### src/rtl/apb_master_bridge.sv
// APB requester: takes single host read/write commands, decodes one-hot PSEL for GPIO/UART,
// runs SETUP/ACCESS with a wait-state timeout, and returns a one-cycle response pulse.
module apb_master_bridge #(
  parameter int ADDR_W  = 32,
  parameter int DATA_W  = 32,
  parameter int SEL_LSB = 12,
  parameter int TIMEOUT = 16
) (
  input  logic                  PCLK,
  input  logic                  PRESETn,
  input  logic                  cmd_valid,
  output logic                  cmd_ready,
  input  logic                  cmd_write,
  input  logic [ADDR_W-1:0]     cmd_addr,
  input  logic [DATA_W-1:0]     cmd_wdata,
  input  logic [2:0]            cmd_prot,
  output logic                  rsp_valid,
  output logic [DATA_W-1:0]     rsp_rdata,
  output logic [1:0]            rsp_code,
  output logic [1:0]            PSEL,
  output logic                  PENABLE,
  output logic [ADDR_W-1:0]     PADDR,
  output logic                  PWRITE,
  output logic [DATA_W-1:0]     PWDATA,
  output logic [2:0]            PPROT,
  input  logic [2*DATA_W-1:0]   PRDATA,
  input  logic [1:0]            PREADY,
  input  logic [1:0]            PSLVERR
);

  typedef enum logic [1:0] {S_IDLE, S_SETUP, S_ACCESS, S_RESP} state_t;

  localparam logic [1:0] RSP_OKAY    = 2'b00;
  localparam logic [1:0] RSP_SLVERR  = 2'b01;
  localparam logic [1:0] RSP_DECERR  = 2'b10;
  localparam logic [1:0] RSP_TIMEOUT = 2'b11;
  localparam logic [7:0] TIMEOUT_C   = 8'(TIMEOUT);

  state_t              state_q, state_d;
  logic [7:0]          cnt_q, cnt_d;
  logic [1:0]          sel_q, sel_d;
  logic                cmd_ready_q, cmd_ready_d;
  logic [1:0]          psel_q, psel_d;
  logic                penable_q, penable_d;
  logic [ADDR_W-1:0]   paddr_q, paddr_d;
  logic                pwrite_q, pwrite_d;
  logic [DATA_W-1:0]   pwdata_q, pwdata_d;
  logic [2:0]          pprot_q, pprot_d;
  logic                rsp_valid_q, rsp_valid_d;
  logic [DATA_W-1:0]   rsp_rdata_q, rsp_rdata_d;
  logic [1:0]          rsp_code_q, rsp_code_d;

  logic                accept, dec_err, pready_sel, pslverr_sel, timeout_hit;
  logic [1:0]          dec_field, dec_sel;
  logic [7:0]          cnt_inc;
  logic [DATA_W-1:0]   prdata_sel;

  // cmd_ready_q gates acceptance so nothing is taken on the reset-release edge
  assign accept    = (state_q == S_IDLE) && cmd_valid && cmd_ready_q;
  assign dec_field = cmd_addr[SEL_LSB+1:SEL_LSB];
  assign dec_err   = dec_field[1];
  assign dec_sel   = dec_field[0] ? 2'b10 : 2'b01;

  assign pready_sel  = |(PREADY & sel_q);
  assign pslverr_sel = |(PSLVERR & sel_q);
  assign prdata_sel  = sel_q[1] ? PRDATA[DATA_W +: DATA_W] : PRDATA[DATA_W-1:0];
  assign cnt_inc     = cnt_q + 8'd1;
  assign timeout_hit = (cnt_inc == TIMEOUT_C);

  always_ff @(posedge PCLK or negedge PRESETn) begin
    if (!PRESETn) begin
      state_q     <= S_IDLE;
      cnt_q       <= '0;
      sel_q       <= '0;
      cmd_ready_q <= 1'b0;
      psel_q      <= '0;
      penable_q   <= 1'b0;
      paddr_q     <= '0;
      pwrite_q    <= 1'b0;
      pwdata_q    <= '0;
      pprot_q     <= '0;
      rsp_valid_q <= 1'b0;
      rsp_rdata_q <= '0;
      rsp_code_q  <= '0;
    end else begin
      state_q     <= state_d;
      cnt_q       <= cnt_d;
      sel_q       <= sel_d;
      cmd_ready_q <= cmd_ready_d;
      psel_q      <= psel_d;
      penable_q   <= penable_d;
      paddr_q     <= paddr_d;
      pwrite_q    <= pwrite_d;
      pwdata_q    <= pwdata_d;
      pprot_q     <= pprot_d;
      rsp_valid_q <= rsp_valid_d;
      rsp_rdata_q <= rsp_rdata_d;
      rsp_code_q  <= rsp_code_d;
    end
  end

  always_comb begin
    state_d = state_q;
    cnt_d   = cnt_q;
    case (state_q)
      S_IDLE:   if (accept) state_d = dec_err ? S_RESP : S_SETUP;
      S_SETUP:  state_d = S_ACCESS;
      S_ACCESS: begin
        if (pready_sel || timeout_hit) state_d = S_RESP;
        if (!pready_sel) cnt_d = cnt_inc;
      end
      S_RESP: begin
        state_d = S_IDLE;
        cnt_d   = '0;
      end
      default:  state_d = S_IDLE;
    endcase
  end

  // Outputs are registered from the next state so the bus never sees a comb path from cmd_*
  always_comb begin
    sel_d       = sel_q;
    paddr_d     = paddr_q;
    pwrite_d    = pwrite_q;
    pwdata_d    = pwdata_q;
    pprot_d     = pprot_q;
    rsp_rdata_d = rsp_rdata_q;
    rsp_code_d  = rsp_code_q;
    if (accept) begin
      sel_d    = dec_err ? 2'b00 : dec_sel;
      paddr_d  = cmd_addr;
      pwrite_d = cmd_write;
      pwdata_d = cmd_wdata;
      pprot_d  = cmd_prot;
      if (dec_err) begin
        rsp_rdata_d = '0;
        rsp_code_d  = RSP_DECERR;
      end
    end
    if (state_q == S_ACCESS) begin
      if (pready_sel) begin
        rsp_rdata_d = (!pwrite_q && !pslverr_sel) ? prdata_sel : '0;
        rsp_code_d  = pslverr_sel ? RSP_SLVERR : RSP_OKAY;
      end else if (timeout_hit) begin
        rsp_rdata_d = '0;
        rsp_code_d  = RSP_TIMEOUT;
      end
    end
    cmd_ready_d = (state_d == S_IDLE);
    psel_d      = (state_d == S_SETUP || state_d == S_ACCESS) ? sel_d : 2'b00;
    penable_d   = (state_d == S_ACCESS);
    rsp_valid_d = (state_d == S_RESP);
  end

  assign cmd_ready = cmd_ready_q;
  assign PSEL      = psel_q;
  assign PENABLE   = penable_q;
  assign PADDR     = paddr_q;
  assign PWRITE    = pwrite_q;
  assign PWDATA    = pwdata_q;
  assign PPROT     = pprot_q;
  assign rsp_valid = rsp_valid_q;
  assign rsp_rdata = rsp_rdata_q;
  assign rsp_code  = rsp_code_q;

endmodule

### config.mk
export PLATFORM = asap7
export DESIGN_NAME = apb_master_bridge
export DESIGN_NICKNAME = d
export VERILOG_FILES = /design/src/rtl/apb_master_bridge.sv
export SDC_FILE = /design/constraint.sdc
export NUM_CORES = 1
export LEC_CHECK = 0
export BUFFER_PORTS_ARGS = -buffer_cell BUFx2_ASAP7_75t_R
export CAP_MARGIN = 40
export CORE_MARGIN = 1
export CORE_UTILIZATION = 30
export CORNER = BC
export CTS_CLUSTER_DIAMETER = 25
export CTS_CLUSTER_SIZE = 20
export DETAILED_ROUTE_END_ITERATION = 8
export PLACE_DENSITY = 0.64
export SYNTH_ARGS = -nofsm -noshare
export SYNTH_HDL_FRONTEND = slang
export SYNTH_SLANG_ARGS = --single-unit
export TNS_END_PERCENT = 50
### constraint.sdc
# times in ps, capacitances in fF
create_clock -name PCLK -period 160 [get_ports PCLK]
set_input_delay 16 -clock PCLK [delete_from_list [all_inputs] [get_ports PCLK]]
set_output_delay 16 -clock PCLK [all_outputs]
set_load 2 [all_outputs]
### Yosys cells after proc, flatten, opt, wreduce, memory -nomap -nowiden

Index checks and enable logic that the tools add are counted.

* register bits after elaboration: 119
* input bits: 139
* output and inout port bits: 107

* add/sub/neg operators: 1
* equal/unequal tests: 8
* mux-type cells: 23
* bitwise logic cells: 2
* reductions and logical operators: 13

Operators by type and width (count)
* $mux W32: 7
* $mux W2: 12
* $pmux W8 S2: 1
* $add A8 B1 Y8 const B: 1
* $eq A2 B2 Y1 const B: 4
* $eq A8 B5 Y1 const B: 1
* $mux W8: 1
* $pmux W2 S4: 1
* $and A2 B2 Y2: 2
* $eq A2 B1 Y1 const B: 2
* $logic_not A2 Y1: 2
* $reduce_or A2 Y1: 2
* $logic_and A1 B1 Y1: 3
* $logic_not A1 Y1: 2
* $logic_or A1 B1 Y1: 2
* $ne A2 B2 Y1 const B: 1
* $reduce_and A2 Y1: 1
* $reduce_bool A2 Y1: 1
* $mux W1: 1

### Longest topological paths before layout

Gate-level depths: netlist (run 1).

* word-level depth: 8
* mapped depth: 7

### Worst setup path before layout (run 1)

Ideal clock, no wire load.

* kind: register to register
* start: register cnt_q[5]
* end: register rsp_rdata_q[10], in the netlist rsp_rdata[10]
* arrival: 172.3 ps
* required time: 153.2 ps
* setup slack: -19.1 ps
* stages on the path, launching flop included: 7
* path buffers: 2
* period minus slack after synthesis: 179.1 ps
* cell sequence: DFFASRHQNx1 AND4x1 AND5x2 AO211x2 BUFx12f BUFx12f OAI22x1

* longest elaborated chain between the ends: 5

Ends and longest elaborated chain
* start: declaration: RTL line 40 `logic [7:0] cnt_q, cnt_d;`
* start signal: assignment: RTL line 87 `cnt_q <= cnt_d;`
* $add A8 B1 Y8: RTL line 67 `assign cnt_inc = cnt_q + 8'd1;`
* $eq A8 B5 Y1: RTL line 68 `assign timeout_hit = (cnt_inc == TIMEOUT_C);`
* $mux W32: RTL line 144 `end else if (timeout_hit) begin`
* $mux W32: RTL line 141 `if (pready_sel) begin`
* $mux W32: RTL line 140 `if (state_q == S_ACCESS) begin`
* net rsp_rdata_d[10]: RTL line 50 `logic [DATA_W-1:0] rsp_rdata_q, rsp_rdata_d;`
* end signal: assignment: RTL line 97 `rsp_rdata_q <= rsp_rdata_d;`
* end: declaration: RTL line 50

The timed path passes the listed nets, and every way through them passes these cells.
A chain may end at the register's enable or synchronous reset.

### Final worst setup path (run 1)

* start: register cnt_q[0]
* end: register cnt_q[7]

* longest elaborated chain between the ends: 3

Ends and longest elaborated chain
* $add A8 B1 Y8: RTL line 67
* $mux W8: RTL line 110 `if (!pready_sel) cnt_d = cnt_inc;`
* $pmux W8 S2: RTL line 105 `case (state_q)`

Every way passes these cells. The select of a mux whose other input is x is not followed.

==> results.tsv, run 1 <==
stage	metric	value	unit
outcome	status	finished with violations	
outcome	failing checks	setup timing	
grt	remaining global-route overflow	0	
detailed_routing	Routed WL	2740	um
setup_path	Bufs and invs on worst path	0	
power_and_ir_drop	Seq pwr share	29.7	%
floorplanning	die width	18.9	um
layout	utilization after layout	53.3	%
detailed_routing	DRT Pass-1 Iters	3	
floorplanning	num ports	246	
clock_tree	Clock Pin Slew Worst Setup and Hold Paths	11	ps
power_and_ir_drop	Peak VDD IR	11.1	mV
power_and_ir_drop	Clk pwr share	18.9	%
power_and_ir_drop	Leakage	81.8	nW
clock_tree	Clock Root Buffer	BUFx4	
detailed_routing	Vias	8594	
detailed_routing	DRT antenna net count	0	
clock_tree	clock sink count	119	
timing	Fin. Hold Viols	0	
setup_path	slowest stage delay, CP	54	ps
synthesis	Avg Inst Size Synth	0.149	um2
synthesis	adder-cell share of the synthesized area	0	%
synthesis	most common cell in the netlist	INVx1	
layout	NumNets Final	1484	
setup_path	crit path max fanout	5	
layout	Multi-input gate area	34.0	um2
grt	first-pass GRT wire length	3780	um
floorplanning	die area	359	um2
timing	final setup fails	114	
synthesis	Yosys Warn Count	1	
synthesis	Syn Inst Count	579	
detailed_routing	drt drc	0	
power_and_ir_drop	PwrDens	44000	mW/mm2
synthesis	sequential-to-total area share from yosys stat	52.4	%
timing	fin worst setup slack	-15.1	ps
power_and_ir_drop	switching portion of total power	37.1	%
setup_path	CP cell instances	OR5x1 > NOR2x1 > AND5x1 > AO221x1	
setup_path	Arrival @ worst endpoint	220	ps
layout	register area	45.1	um2
placement	placed instance count	1077	
timing	Fmax achieved	5.71	GHz
setup_path	Crit-path slowest cell	DFFASRHQNx1	
synthesis	synthesized area	86.1	um2
timing	max-slew violation count	0	
floorplanning	CORE AREA	283	um2
synthesis	main combinational cell family by area after synthesis	compound AO/OA/AOI/OAI gates	
layout	post-route cell area	151	um2
setup_path	WS Path Type	flop to flop	
setup_path	Worst EP required	205	ps
setup_path	crit path launch type	flop	
layout	ant diodes	0	
power_and_ir_drop	P_sw	2.46	mW
layout	Layout area overhead	75.1	%
clock_tree	Worst-Skew Late Latency	61	ps
clock_tree	CTS buffer count	17	
timing	Final min period	175	ps
layout	final non-filler cell total	1482	
floorplanning	Initial Util	30.4	%
synthesis	post-synthesis simple-gate area fraction	14.7	%
synthesis	Synth Flop Type	DFFASRHQNx1	
min_path	worst hold path class	input pin to flop	
clock_tree	H-tree Lvls	4	
layout	# fillers	1304	
synthesis	#FFs+latches synth	119	
power_and_ir_drop	Internal Power	4.17	mW
timing	final worst path period share	109	%
synthesis	Yosys cell types	37	
clock_tree	Max clock buf depth	2	
detailed_routing	Via density	5.80	
timing	Rel. slew slack	75.9	%
floorplanning	num rows	62	
synthesis	Compound-Gate Fraction of Synth Area	21.9	%
synthesis	top cells by count, synth	INVx1, DFFASRHQNx1, AND2x2	
synthesis	asr flop ratio synth	100	%
placement	routability-driven placement congestion ratio	0.532	
floorplanning	height of the die	18.9	um
timing	Hold WS	2.23	ps
placement	hpwl dp	1650	um
setup_path	CP Capture Type	flop	
synthesis	post-synthesis xor/xnor area fraction	0.186	%
power_and_ir_drop	combinational power share	51.5	%
clock_tree	TritonCTS clock tree	built	
setup_path	cell family with most CP delay	simple AND/OR/NAND/NOR gates	
placement	placed cell area	115	um2
placement	port buffer count	245	
layout	share of cells above drive strength 1	61.4	%
power_and_ir_drop	total power	6.63	mW
synthesis	leading area contributor after synthesis	DFFASRHQNx1	
synthesis	largest cells by area after synthesis	DFFASRHQNx1, AND2x2, AO21x1	
timing	Clock Skews	3.33	ps
grt	vias in the first global route	7757	
flow_run	Max Cap Viol	0	
detailed_routing	1st-iter DRT viols	128	
grt	GRT Total Usage	8.30	%
timing	RSZ-0062 raised after global routing	yes	
detailed_routing	drt wl/cell	1.85	um
timing	Least-Margin Pin Slew	77.0	ps
synthesis	share of the synthesized area in the top cell type	52.4	%
grt	largest net degree at the start of global routing	35	
-- repair_timing --
item	4_1_cts	5_1_grt
endpoints found under the hold margin	223	64
hold buffers	226	118
cloned	9	5
gates resized for setup	47	22
setup endpoints to repair	114	118
pin swaps	23	22
setup buffers	10	6
-- registers in the layout (all words and copies together), names as in the netlist, 2 cells and up --
signal / cells
PADDR: 32
rsp_rdata: 32
sel_q: 2
PSEL: 2
cnt_q: 8
PWDATA: 32
rsp_code: 2
state_q: 2
PPROT: 3
-- layer usage --
layer  track usage [%]  vias to the layer above  wire length [um]
M7                   0                        -                 0
M6                   0                        0                 0
M5                3.76                        0               176
M4                2.66                      175               229
M3                17.8                      566              1430
M2                16.3                     4594               898
M1                   -                     3259                 -
-- power by group through the flow --
stage,Sequential [mW],Combinational [mW],Clock [mW]
final,1.97,3.41,1.25
after global routing,1.99,3.55,1.30
after CTS,1.96,3.27,1.27
after detailed placement,1.98,2.94,0
after global placement,1.98,2.93,0
after floorplan,1.94,2.15,0
-- tightest hold or removal path, delay by kind of cell --
kind            cells  cell delay [ps]
compound gates      2               22
buf+inv             3               36
-- through the flow --
step / TNS [ps] / setup WS (ps)
2_1_floorplan: -753 / -11.3
3_3_place_gp: -883 / -13.4
4_1_cts: -885 / -13.4
6_report: -1083 / -15.1
3_5_place_dp: -987 / -14.7
5_1_grt: -1639 / -21.0
-- layout make-up --
type / count / area share [%]
timing repair buffer: 665 / 34.8
clock inverter: 10 / 0.541
sequential: 119 / 29.9
tap: 124 / 2.40
inverter: 122 / 3.59
multi-input combinational: 301 / 22.6
clock buffer: 22 / 2.76
tie: 119 / 3.45
-- placed cells by master (no fill, tap or decap), drive strengths merged, types with 3 or more instances in the layout --
cell,instances
BUF,687
INV,132
DFFASRHQN,119
TIEHI,119
AND2,99
AO21,69
AOI21,34
OAI22,32
OA21,8
OR3,8
OR2,5
NOR2,5
AND3,4
AND4,4
OR4,3
AOI211,3
AO31,3
OA31,3
AND5,3
NAND2,3
-- logic make-up after synthesis --
group | after synthesis
flops | 119
xor+xnor | 1
buf+inv | 160
compound gates | 162
simple gates | 136
other cells | 1
-- worst paths after layout --
| kind | endpoint | cells past startpoint | slack [ps] | from |
|---|---|---|---|---|
| setup / recovery | cnt_q[7] | 4 | -15 | cnt_q[0] |
| hold / removal | sel_q[0] | 5 | 2 | cmd_addr[12] |
| setup reg to reg | cnt_q[7] | 4 | -15 | cnt_q[0] |
| hold reg to reg | rsp_rdata[9] | 1 | 38 | rsp_rdata[9] |
| max in group asynchronous | PADDR[13] | 5 | 122 | PRESETn |
| min in group asynchronous | rsp_rdata[28] | 5 | 10 | PRESETn |
Note: power is estimated with default switching activity, not from simulation.
==> inputs of run 2 (changes only) <==
--- a/config.mk
+++ b/config.mk
@@ -13,7 +13,6 @@
 export CTS_CLUSTER_DIAMETER = 25
 export CTS_CLUSTER_SIZE = 20
 export DETAILED_ROUTE_END_ITERATION = 8
-export PLACE_DENSITY = 0.64
 export SYNTH_ARGS = -nofsm -noshare
 export SYNTH_HDL_FRONTEND = slang
 export SYNTH_SLANG_ARGS = --single-unit
==> constraint.sdc (replaced) <==
# times in ps, capacitances in fF
create_clock -name PCLK -period 180 [get_ports PCLK]
set_input_delay 18 -clock PCLK [delete_from_list [all_inputs] [get_ports PCLK]]
set_output_delay 18 -clock PCLK [all_outputs]
set_load 2 [all_outputs]
==> run 2 against run 1 <==
Effect of this change: the flow still finishes with violations (setup timing); power shrank 16%; register-to-register slack gained 15 ps; combinational power shrank 20%; cell count shrank 5.1%; critical path type unchanged; non-clock buffer count shrank 74; sequential power shrank 11%; wire length shrank 9.9%; core utilization shrank 3.5 points.
==> results.tsv, run 2 (synthesis results as in run 1) <==
stage	metric	value	unit	change
detailed_routing	Vias	8132		-5.4%
detailed_routing	Routed WL	2460	um	-9.9%
grt	vias in the first global route	7515		-3.1%
detailed_routing	drt wl/cell	1.75	um	-5.1%
timing	Setup TNS Final	-0.171	ps	+1083 ps
floorplanning	num rows	62		unchanged
timing	Least-Margin Pin Slew	107	ps	+29.8 ps
layout	most common cell after layout, fill and taps aside	BUFx2		
timing	Fin. Hold Viols	0		unchanged
timing	Final min period	180	ps	+5.04 ps
layout	NumNets Final	1408		-5.1%
detailed_routing	DRT Pass-1 Iters	4		+1
outcome	failing checks	setup timing		
timing	Clock Skews	3.78	ps	+0.459 ps
layout	Layout area overhead	63.7	%	
layout	ant diodes	0		unchanged
clock_tree	clock sink count	119		unchanged
layout	post-route cell area	141	um2	-6.5%
grt	first-pass GRT wire length	3650	um	-3.6%
layout	share of cells above drive strength 1	59.0	%	-2.4 points
floorplanning	Initial Util	30.4	%	unchanged
detailed_routing	WL M2	855	um	-4.8%
placement	port buffer count	245		unchanged
detailed_routing	Via density	5.78		-0.26%
clock_tree	Max clock buf depth	2		unchanged
power_and_ir_drop	switching portion of total power	38.0	%	+0.96 points
clock_tree	Worst-Skew Late Latency	62	ps	about the same
power_and_ir_drop	combinational power share	49.2	%	-2.3 points
layout	utilization after layout	49.8	%	-3.5 points
detailed_routing	routed wl M3	1230	um	-14%
power_and_ir_drop	P_sw	2.12	mW	-14%
clock_tree	CTS buffer count	17		unchanged
setup_path	crit path max fanout	22		+17
floorplanning	num ports	246		unchanged
clock_tree	Clock Root Buffer	BUFx4		
grt	GRT Total Usage	7.90	%	-0.40 points
clock_tree	H-tree Lvls	4		unchanged
timing	Rel. slew slack	66.6	%	-9.3 points
grt	remaining global-route overflow	0		unchanged
power_and_ir_drop	PwrDens	39600	mW/mm2	-10%
clock_tree	TritonCTS clock tree	built		
placement	routability-driven placement congestion ratio	0.541		+1.7%
detailed_routing	drt drc	0		unchanged
timing	final setup fails	2		-98%
setup_path	WS Path Type	flop to flop		
timing	Fmax achieved	5.55	GHz	-2.8%
power_and_ir_drop	Leakage	70.7	nW	-13%
power_and_ir_drop	Seq pwr share	31.3	%	+1.6 points
setup_path	Arrival @ worst endpoint	226	ps	+6 ps
power_and_ir_drop	Peak VDD IR	9.59	mV	-14%
layout	commonest non-fill, non-tap cells in the layout	BUFx2, DFFASRHQNx1, TIEHIx1		
clock_tree	Clock Pin Slew Worst Setup and Hold Paths	13	ps	+2 ps
power_and_ir_drop	total power	5.58	mW	-16%
floorplanning	die area	359	um2	unchanged
detailed_routing	M4 Wirelength	202	um	-12%
floorplanning	CORE AREA	283	um2	unchanged
outcome	status	finished with violations		
power_and_ir_drop	Internal Power	3.46	mW	-17%
setup_path	Worst EP required	226	ps	+21 ps
detailed_routing	highest metal used	M5		
placement	placed cell area	113	um2	-2.0%
timing	Hold WS	2.87	ps	+0.636 ps
setup_path	crit path launch type	flop		
detailed_routing	DRT antenna net count	0		unchanged
timing	final worst path period share	100	%	-9.4 points
min_path	worst hold path class	input pin to flop		
floorplanning	height of the die	18.9	um	unchanged
power_and_ir_drop	Clk pwr share	19.5	%	+0.6 points
placement	hpwl dp	1620	um	-1.5%
timing	RSZ-0062 raised after global routing	yes		
floorplanning	die width	18.9	um	unchanged
setup_path	CP Capture Type	flop		
timing	fin worst setup slack	-0.107	ps	+15.0 ps
flow_run	Max Cap Viol	0		unchanged
timing	max-slew violation count	0		unchanged
detailed_routing	1st-iter DRT viols	200		+56%
grt	largest net degree at the start of global routing	36		+2.9%
==> run 2: repair_timing <==
action | in CTS | in global routing
pin swaps | 0 | 5
gates cloned | 0 | 1
endpoints found under the setup margin | 11 | 92
hold buffers | 221 | 83
hold endpoints to repair | 168 | 37
resized for setup | 1 | 13
setup buffers | 0 | 3
==> run 2: worst max-delay path, cell delays in order (launching register included) <==
cell	delay, ps
DFFASRHQNx1	50
INVx4	8
AO22x1	22
OR4x1	32
BUFx10	22
OAI22x1	17
==> run 2: path summary, 6_finish.rpt <==
kind,slack [ps],from,cells after the start,end
hold reg to reg,38,rsp_rdata[2],1,rsp_rdata[2]
min in group asynchronous,5,PRESETn,5,PWDATA[25]
setup / recovery,-0.1,sel_q[1],5,rsp_rdata[14]
setup reg to reg,-0.1,sel_q[1],5,rsp_rdata[14]
max in group asynchronous,135,PRESETn,5,PADDR[5]
hold / removal,3,cmd_addr[6],5,PADDR[6]
==> run 2: power groups by stage <==
stage | Combinational [mW] | Sequential (mW) | Clock, mW
2_1_floorplan | 1.86 | 1.72 | 0
3_3_place_gp | 2.54 | 1.76 | 0
3_5_place_dp | 2.54 | 1.76 | 0
4_1_cts | 2.66 | 1.74 | 1.11
5_1_grt | 2.87 | 1.77 | 1.14
6_report | 2.74 | 1.75 | 1.09
==> run 2: area by class of cell <==
type                            count  area, um2
Fill cell                        1364        142
Sequential cell                   119       45.1
Timing Repair Buffer              591       45.0
Multi-Input combinational cell    299       31.8
Inverter                          122       5.42
Tie cell                          119       5.21
Clock buffer                       19       3.67
Tap cell                          124       3.62
Clock inverter                     13       1.17
==> run 2: metrics by stage <==
stage          cells  worst slack [ps]
4_1_cts         1319             0.985
3_5_place_dp    1066              1.42
5_1_grt         1406             -5.15
6_report        1406            -0.107
3_3_place_gp    1066              3.23
2_1_floorplan    697             0.904
==> run 2: metal layers <==
layer | track usage [%] | up-vias
M1 | - | 3103
M4 | 2.38 | 173
M5 | 3.60 | 0
M6 | 0 | 0
M2 | 16.9 | 4323
M3 | 16.0 | 533
M7 | 0 | -
==> inputs of run 3 (changes only) <==
--- a/config.mk
+++ b/config.mk
@@ -7,7 +7,7 @@
 export LEC_CHECK = 0
 export BUFFER_PORTS_ARGS = -buffer_cell BUFx2_ASAP7_75t_R
 export CAP_MARGIN = 40
-export CORE_MARGIN = 1
+export CORE_MARGIN = 1.5
 export CORE_UTILIZATION = 30
 export CORNER = BC
 export CTS_CLUSTER_DIAMETER = 25
==> run 3 against run 2 <==
Effect of this change: combinational power increased by 4%; global-route usage is 0.47 points lower; core utilization fell by 0.58 points; largest power group unchanged; cell count down 1.8%; the run still ends with setup timing unresolved; hold slack got worse by 0.31 ps; clock skew increased by 0.22 ps; worst setup slack got worse by 0.53 ps; die area is 11% higher.
==> results.tsv, run 3 (synthesis results as in run 1) <==
stage	metric	value	unit	change
placement	hpwl dp	1750	um	+8.1%
power_and_ir_drop	PwrDens	41100	mW/mm2	+3.7%
setup_path	Bufs and invs on worst path	3		+1
layout	Layout area overhead	61.8	%	
setup_path	Worst EP required	225	ps	about the same
clock_tree	Worst-Skew Late Latency	62	ps	about the same
layout	post-route cell area	139	um2	-1.2%
setup_path	r2r worst-path depth	5		unchanged
outcome	status	finished with violations		
setup_path	r2r setup slk	-0.6	ps	about the same
setup_path	cell family with most CP delay	buffers and inverters		
clock_tree	Clock Root Buffer	BUFx4		
timing	Clock Skews	4.00	ps	+0.217 ps
floorplanning	die width	19.9	um	+5.3%
setup_path	Crit-path slowest cell	DFFASRHQNx1		
detailed_routing	DRT Pass-1 Iters	4		unchanged
clock_tree	Max clock buf depth	2		unchanged
grt	vias in the first global route	7422		-1.2%
detailed_routing	drt wl/cell	1.84	um	+4.8%
timing	max-slew violation count	0		unchanged
detailed_routing	M4 Wirelength	223	um	+10%
timing	Rel. slew slack	64.0	%	-2.6 points
placement	placed cell area	113	um2	+0.21%
power_and_ir_drop	Leakage	69.9	nW	-1.1%
detailed_routing	Via density	5.70		-1.5%
layout	ant diodes	0		unchanged
detailed_routing	1st-iter DRT viols	161		-20%
outcome	failing checks	setup timing		
floorplanning	CORE AREA	283	um2	unchanged
floorplanning	Initial Util	30.4	%	unchanged
timing	final setup fails	1		-1
placement	Setup WS pre-CTS	3.07	ps	+1.65 ps
setup_path	CP Capture Type	flop		
min_path	worst hold path class	input pin to flop		
layout	most common cell after layout, fill and taps aside	BUFx2		
grt	largest net degree at the start of global routing	35		-2.8%
floorplanning	num ports	246		unchanged
timing	fin worst setup slack	-0.641	ps	-0.533 ps
power_and_ir_drop	total power	5.72	mW	+2.5%
clock_tree	CTS buffer count	17		unchanged
placement	port buffer count	245		unchanged
timing	Fmax achieved	5.54	GHz	-0.30%
floorplanning	die area	398	um2	+11%
setup_path	r2r endpoint	rsp_rdata[13]		
grt	first-pass GRT wire length	3720	um	+1.9%
placement	routability-driven placement congestion ratio	0.541		+0.17%
min_path	WHS Endpoint	rsp_rdata[3]		
setup_path	WS Path Type	flop to flop		
setup_path	slowest stage delay, CP	50	ps	about the same
detailed_routing	Vias	7865		-3.3%
timing	final worst path period share	100	%	+0.30 points
layout	share of cells above drive strength 1	58.0	%	-1.0 points
layout	NumNets Final	1382		-1.8%
setup_path	crit path max fanout	32		+45%
layout	commonest non-fill, non-tap cells in the layout	BUFx2, INVx1, DFFASRHQNx1, TIEHIx1, AND2x2		
floorplanning	num rows	62		unchanged
setup_path	crit path launch type	flop		
setup_path	Arrival @ worst endpoint	226	ps	about the same
detailed_routing	Routed WL	2540	um	+2.9%
detailed_routing	DRT antenna net count	0		unchanged
floorplanning	height of the die	19.9	um	+5.3%
timing	Fin. Hold Viols	0		unchanged
power_and_ir_drop	Peak VDD IR	10.1	mV	+5.7%
min_path	WHS Path Cells	6		+1
timing	Setup TNS Final	-0.641	ps	-0.470 ps
detailed_routing	WL M2	877	um	+2.6%
timing	Final min period	181	ps	+0.533 ps
setup_path	CP cell instances	INVx4 > BUFx6f > AOI21x1 > BUFx2 > OAI22x1		
setup_path	worst r2r src	sel_q[1]		
clock_tree	clock sink count	119		unchanged
grt	GRT Total Usage	7.42	%	-0.47 points
clock_tree	TritonCTS clock tree	built		
timing	Least-Margin Pin Slew	115	ps	+8.31 ps
min_path	hold wc startpoint	PRDATA[3]		
flow_run	Max Cap Viol	0		unchanged
timing	RSZ-0062 raised after global routing	yes		
detailed_routing	drt drc	0		unchanged
grt	remaining global-route overflow	0		unchanged
detailed_routing	routed wl M3	1230	um	+0.24%
clock_tree	Clock Pin Slew Worst Setup and Hold Paths	12	ps	about the same
clock_tree	H-tree Lvls	4		unchanged
run 3: power breakdown:
group          leakage (nW)  switching (mW)  internal (mW)
Combinational          52.1            1.46           1.38
Sequential             13.2           0.211           1.53
Clock                  4.63           0.473          0.665
Total                  69.9            2.14           3.58
run 3: worst reg2reg max path, delay by kind of cell (launching register included):
kind | cells | stage delay, ps
AOI/OAI and AO/OA | 2 | 64
DFF | 1 | 50
buffers and inverters | 3 | 51
run 3: area by class of cell:
cell class                 instances  area, um2
tap                              124       3.62
tie                              119       5.21
inverter                         122       5.39
clock inverter                    12       1.28
fill                            1395        144
multi-input combinational        300       31.8
sequential                       119       45.1
timing repair buffer             564       42.9
clock buffer                      20       4.01
run 3: per-stage QoR:
| step | std cells | utilization, % | hold WS (ps) |
|---|---|---|---|
| CTS | 1322 | 47.6 | -21.1 |
| detailed placement | 1068 | 40.0 | 32.9 |
| global route | 1380 | 49.2 | -0.0126 |
| global placement | 1068 | 40.0 | 32.9 |
| floorplan | 697 | - | 1.10 |
| finish | 1380 | 49.2 | 2.56 |
run 3: how the worst max path moves through the flow:
stage,from,to,slack (ps),cells past startpoint
after floorplan,cnt_q[5],rsp_rdata[10],0.9,6
after global placement,cnt_q[4],rsp_code[0],5,5
final,sel_q[1],rsp_rdata[13],-0.6,5
after detailed placement,state_q[1],PADDR[11],3,5
after global routing,state_q[1],PADDR[9],-1,5
after CTS,cnt_q[4],rsp_rdata[13],0.1,5
run 3: routing by layer:
metal | GRT usage (%) | vias to the layer above | part of all wire [%]
M1 | - | 3053 | -
M2 | 15.2 | 4179 | 35
M3 | 14.9 | 462 | 49
M4 | 2.63 | 163 | 8.8
M5 | 3.73 | 4 | 8.0
M6 | 0 | 4 | 0
M7 | 0 | - | 0
run 3: what timing repair did:
item / CTS / global route
endpoints found under the hold margin: 128 / 43
gates resized for setup: 0 / 12
setup buffers: 0 / 4
hold buffers: 222 / 50
setup endpoints to repair: 0 / 91
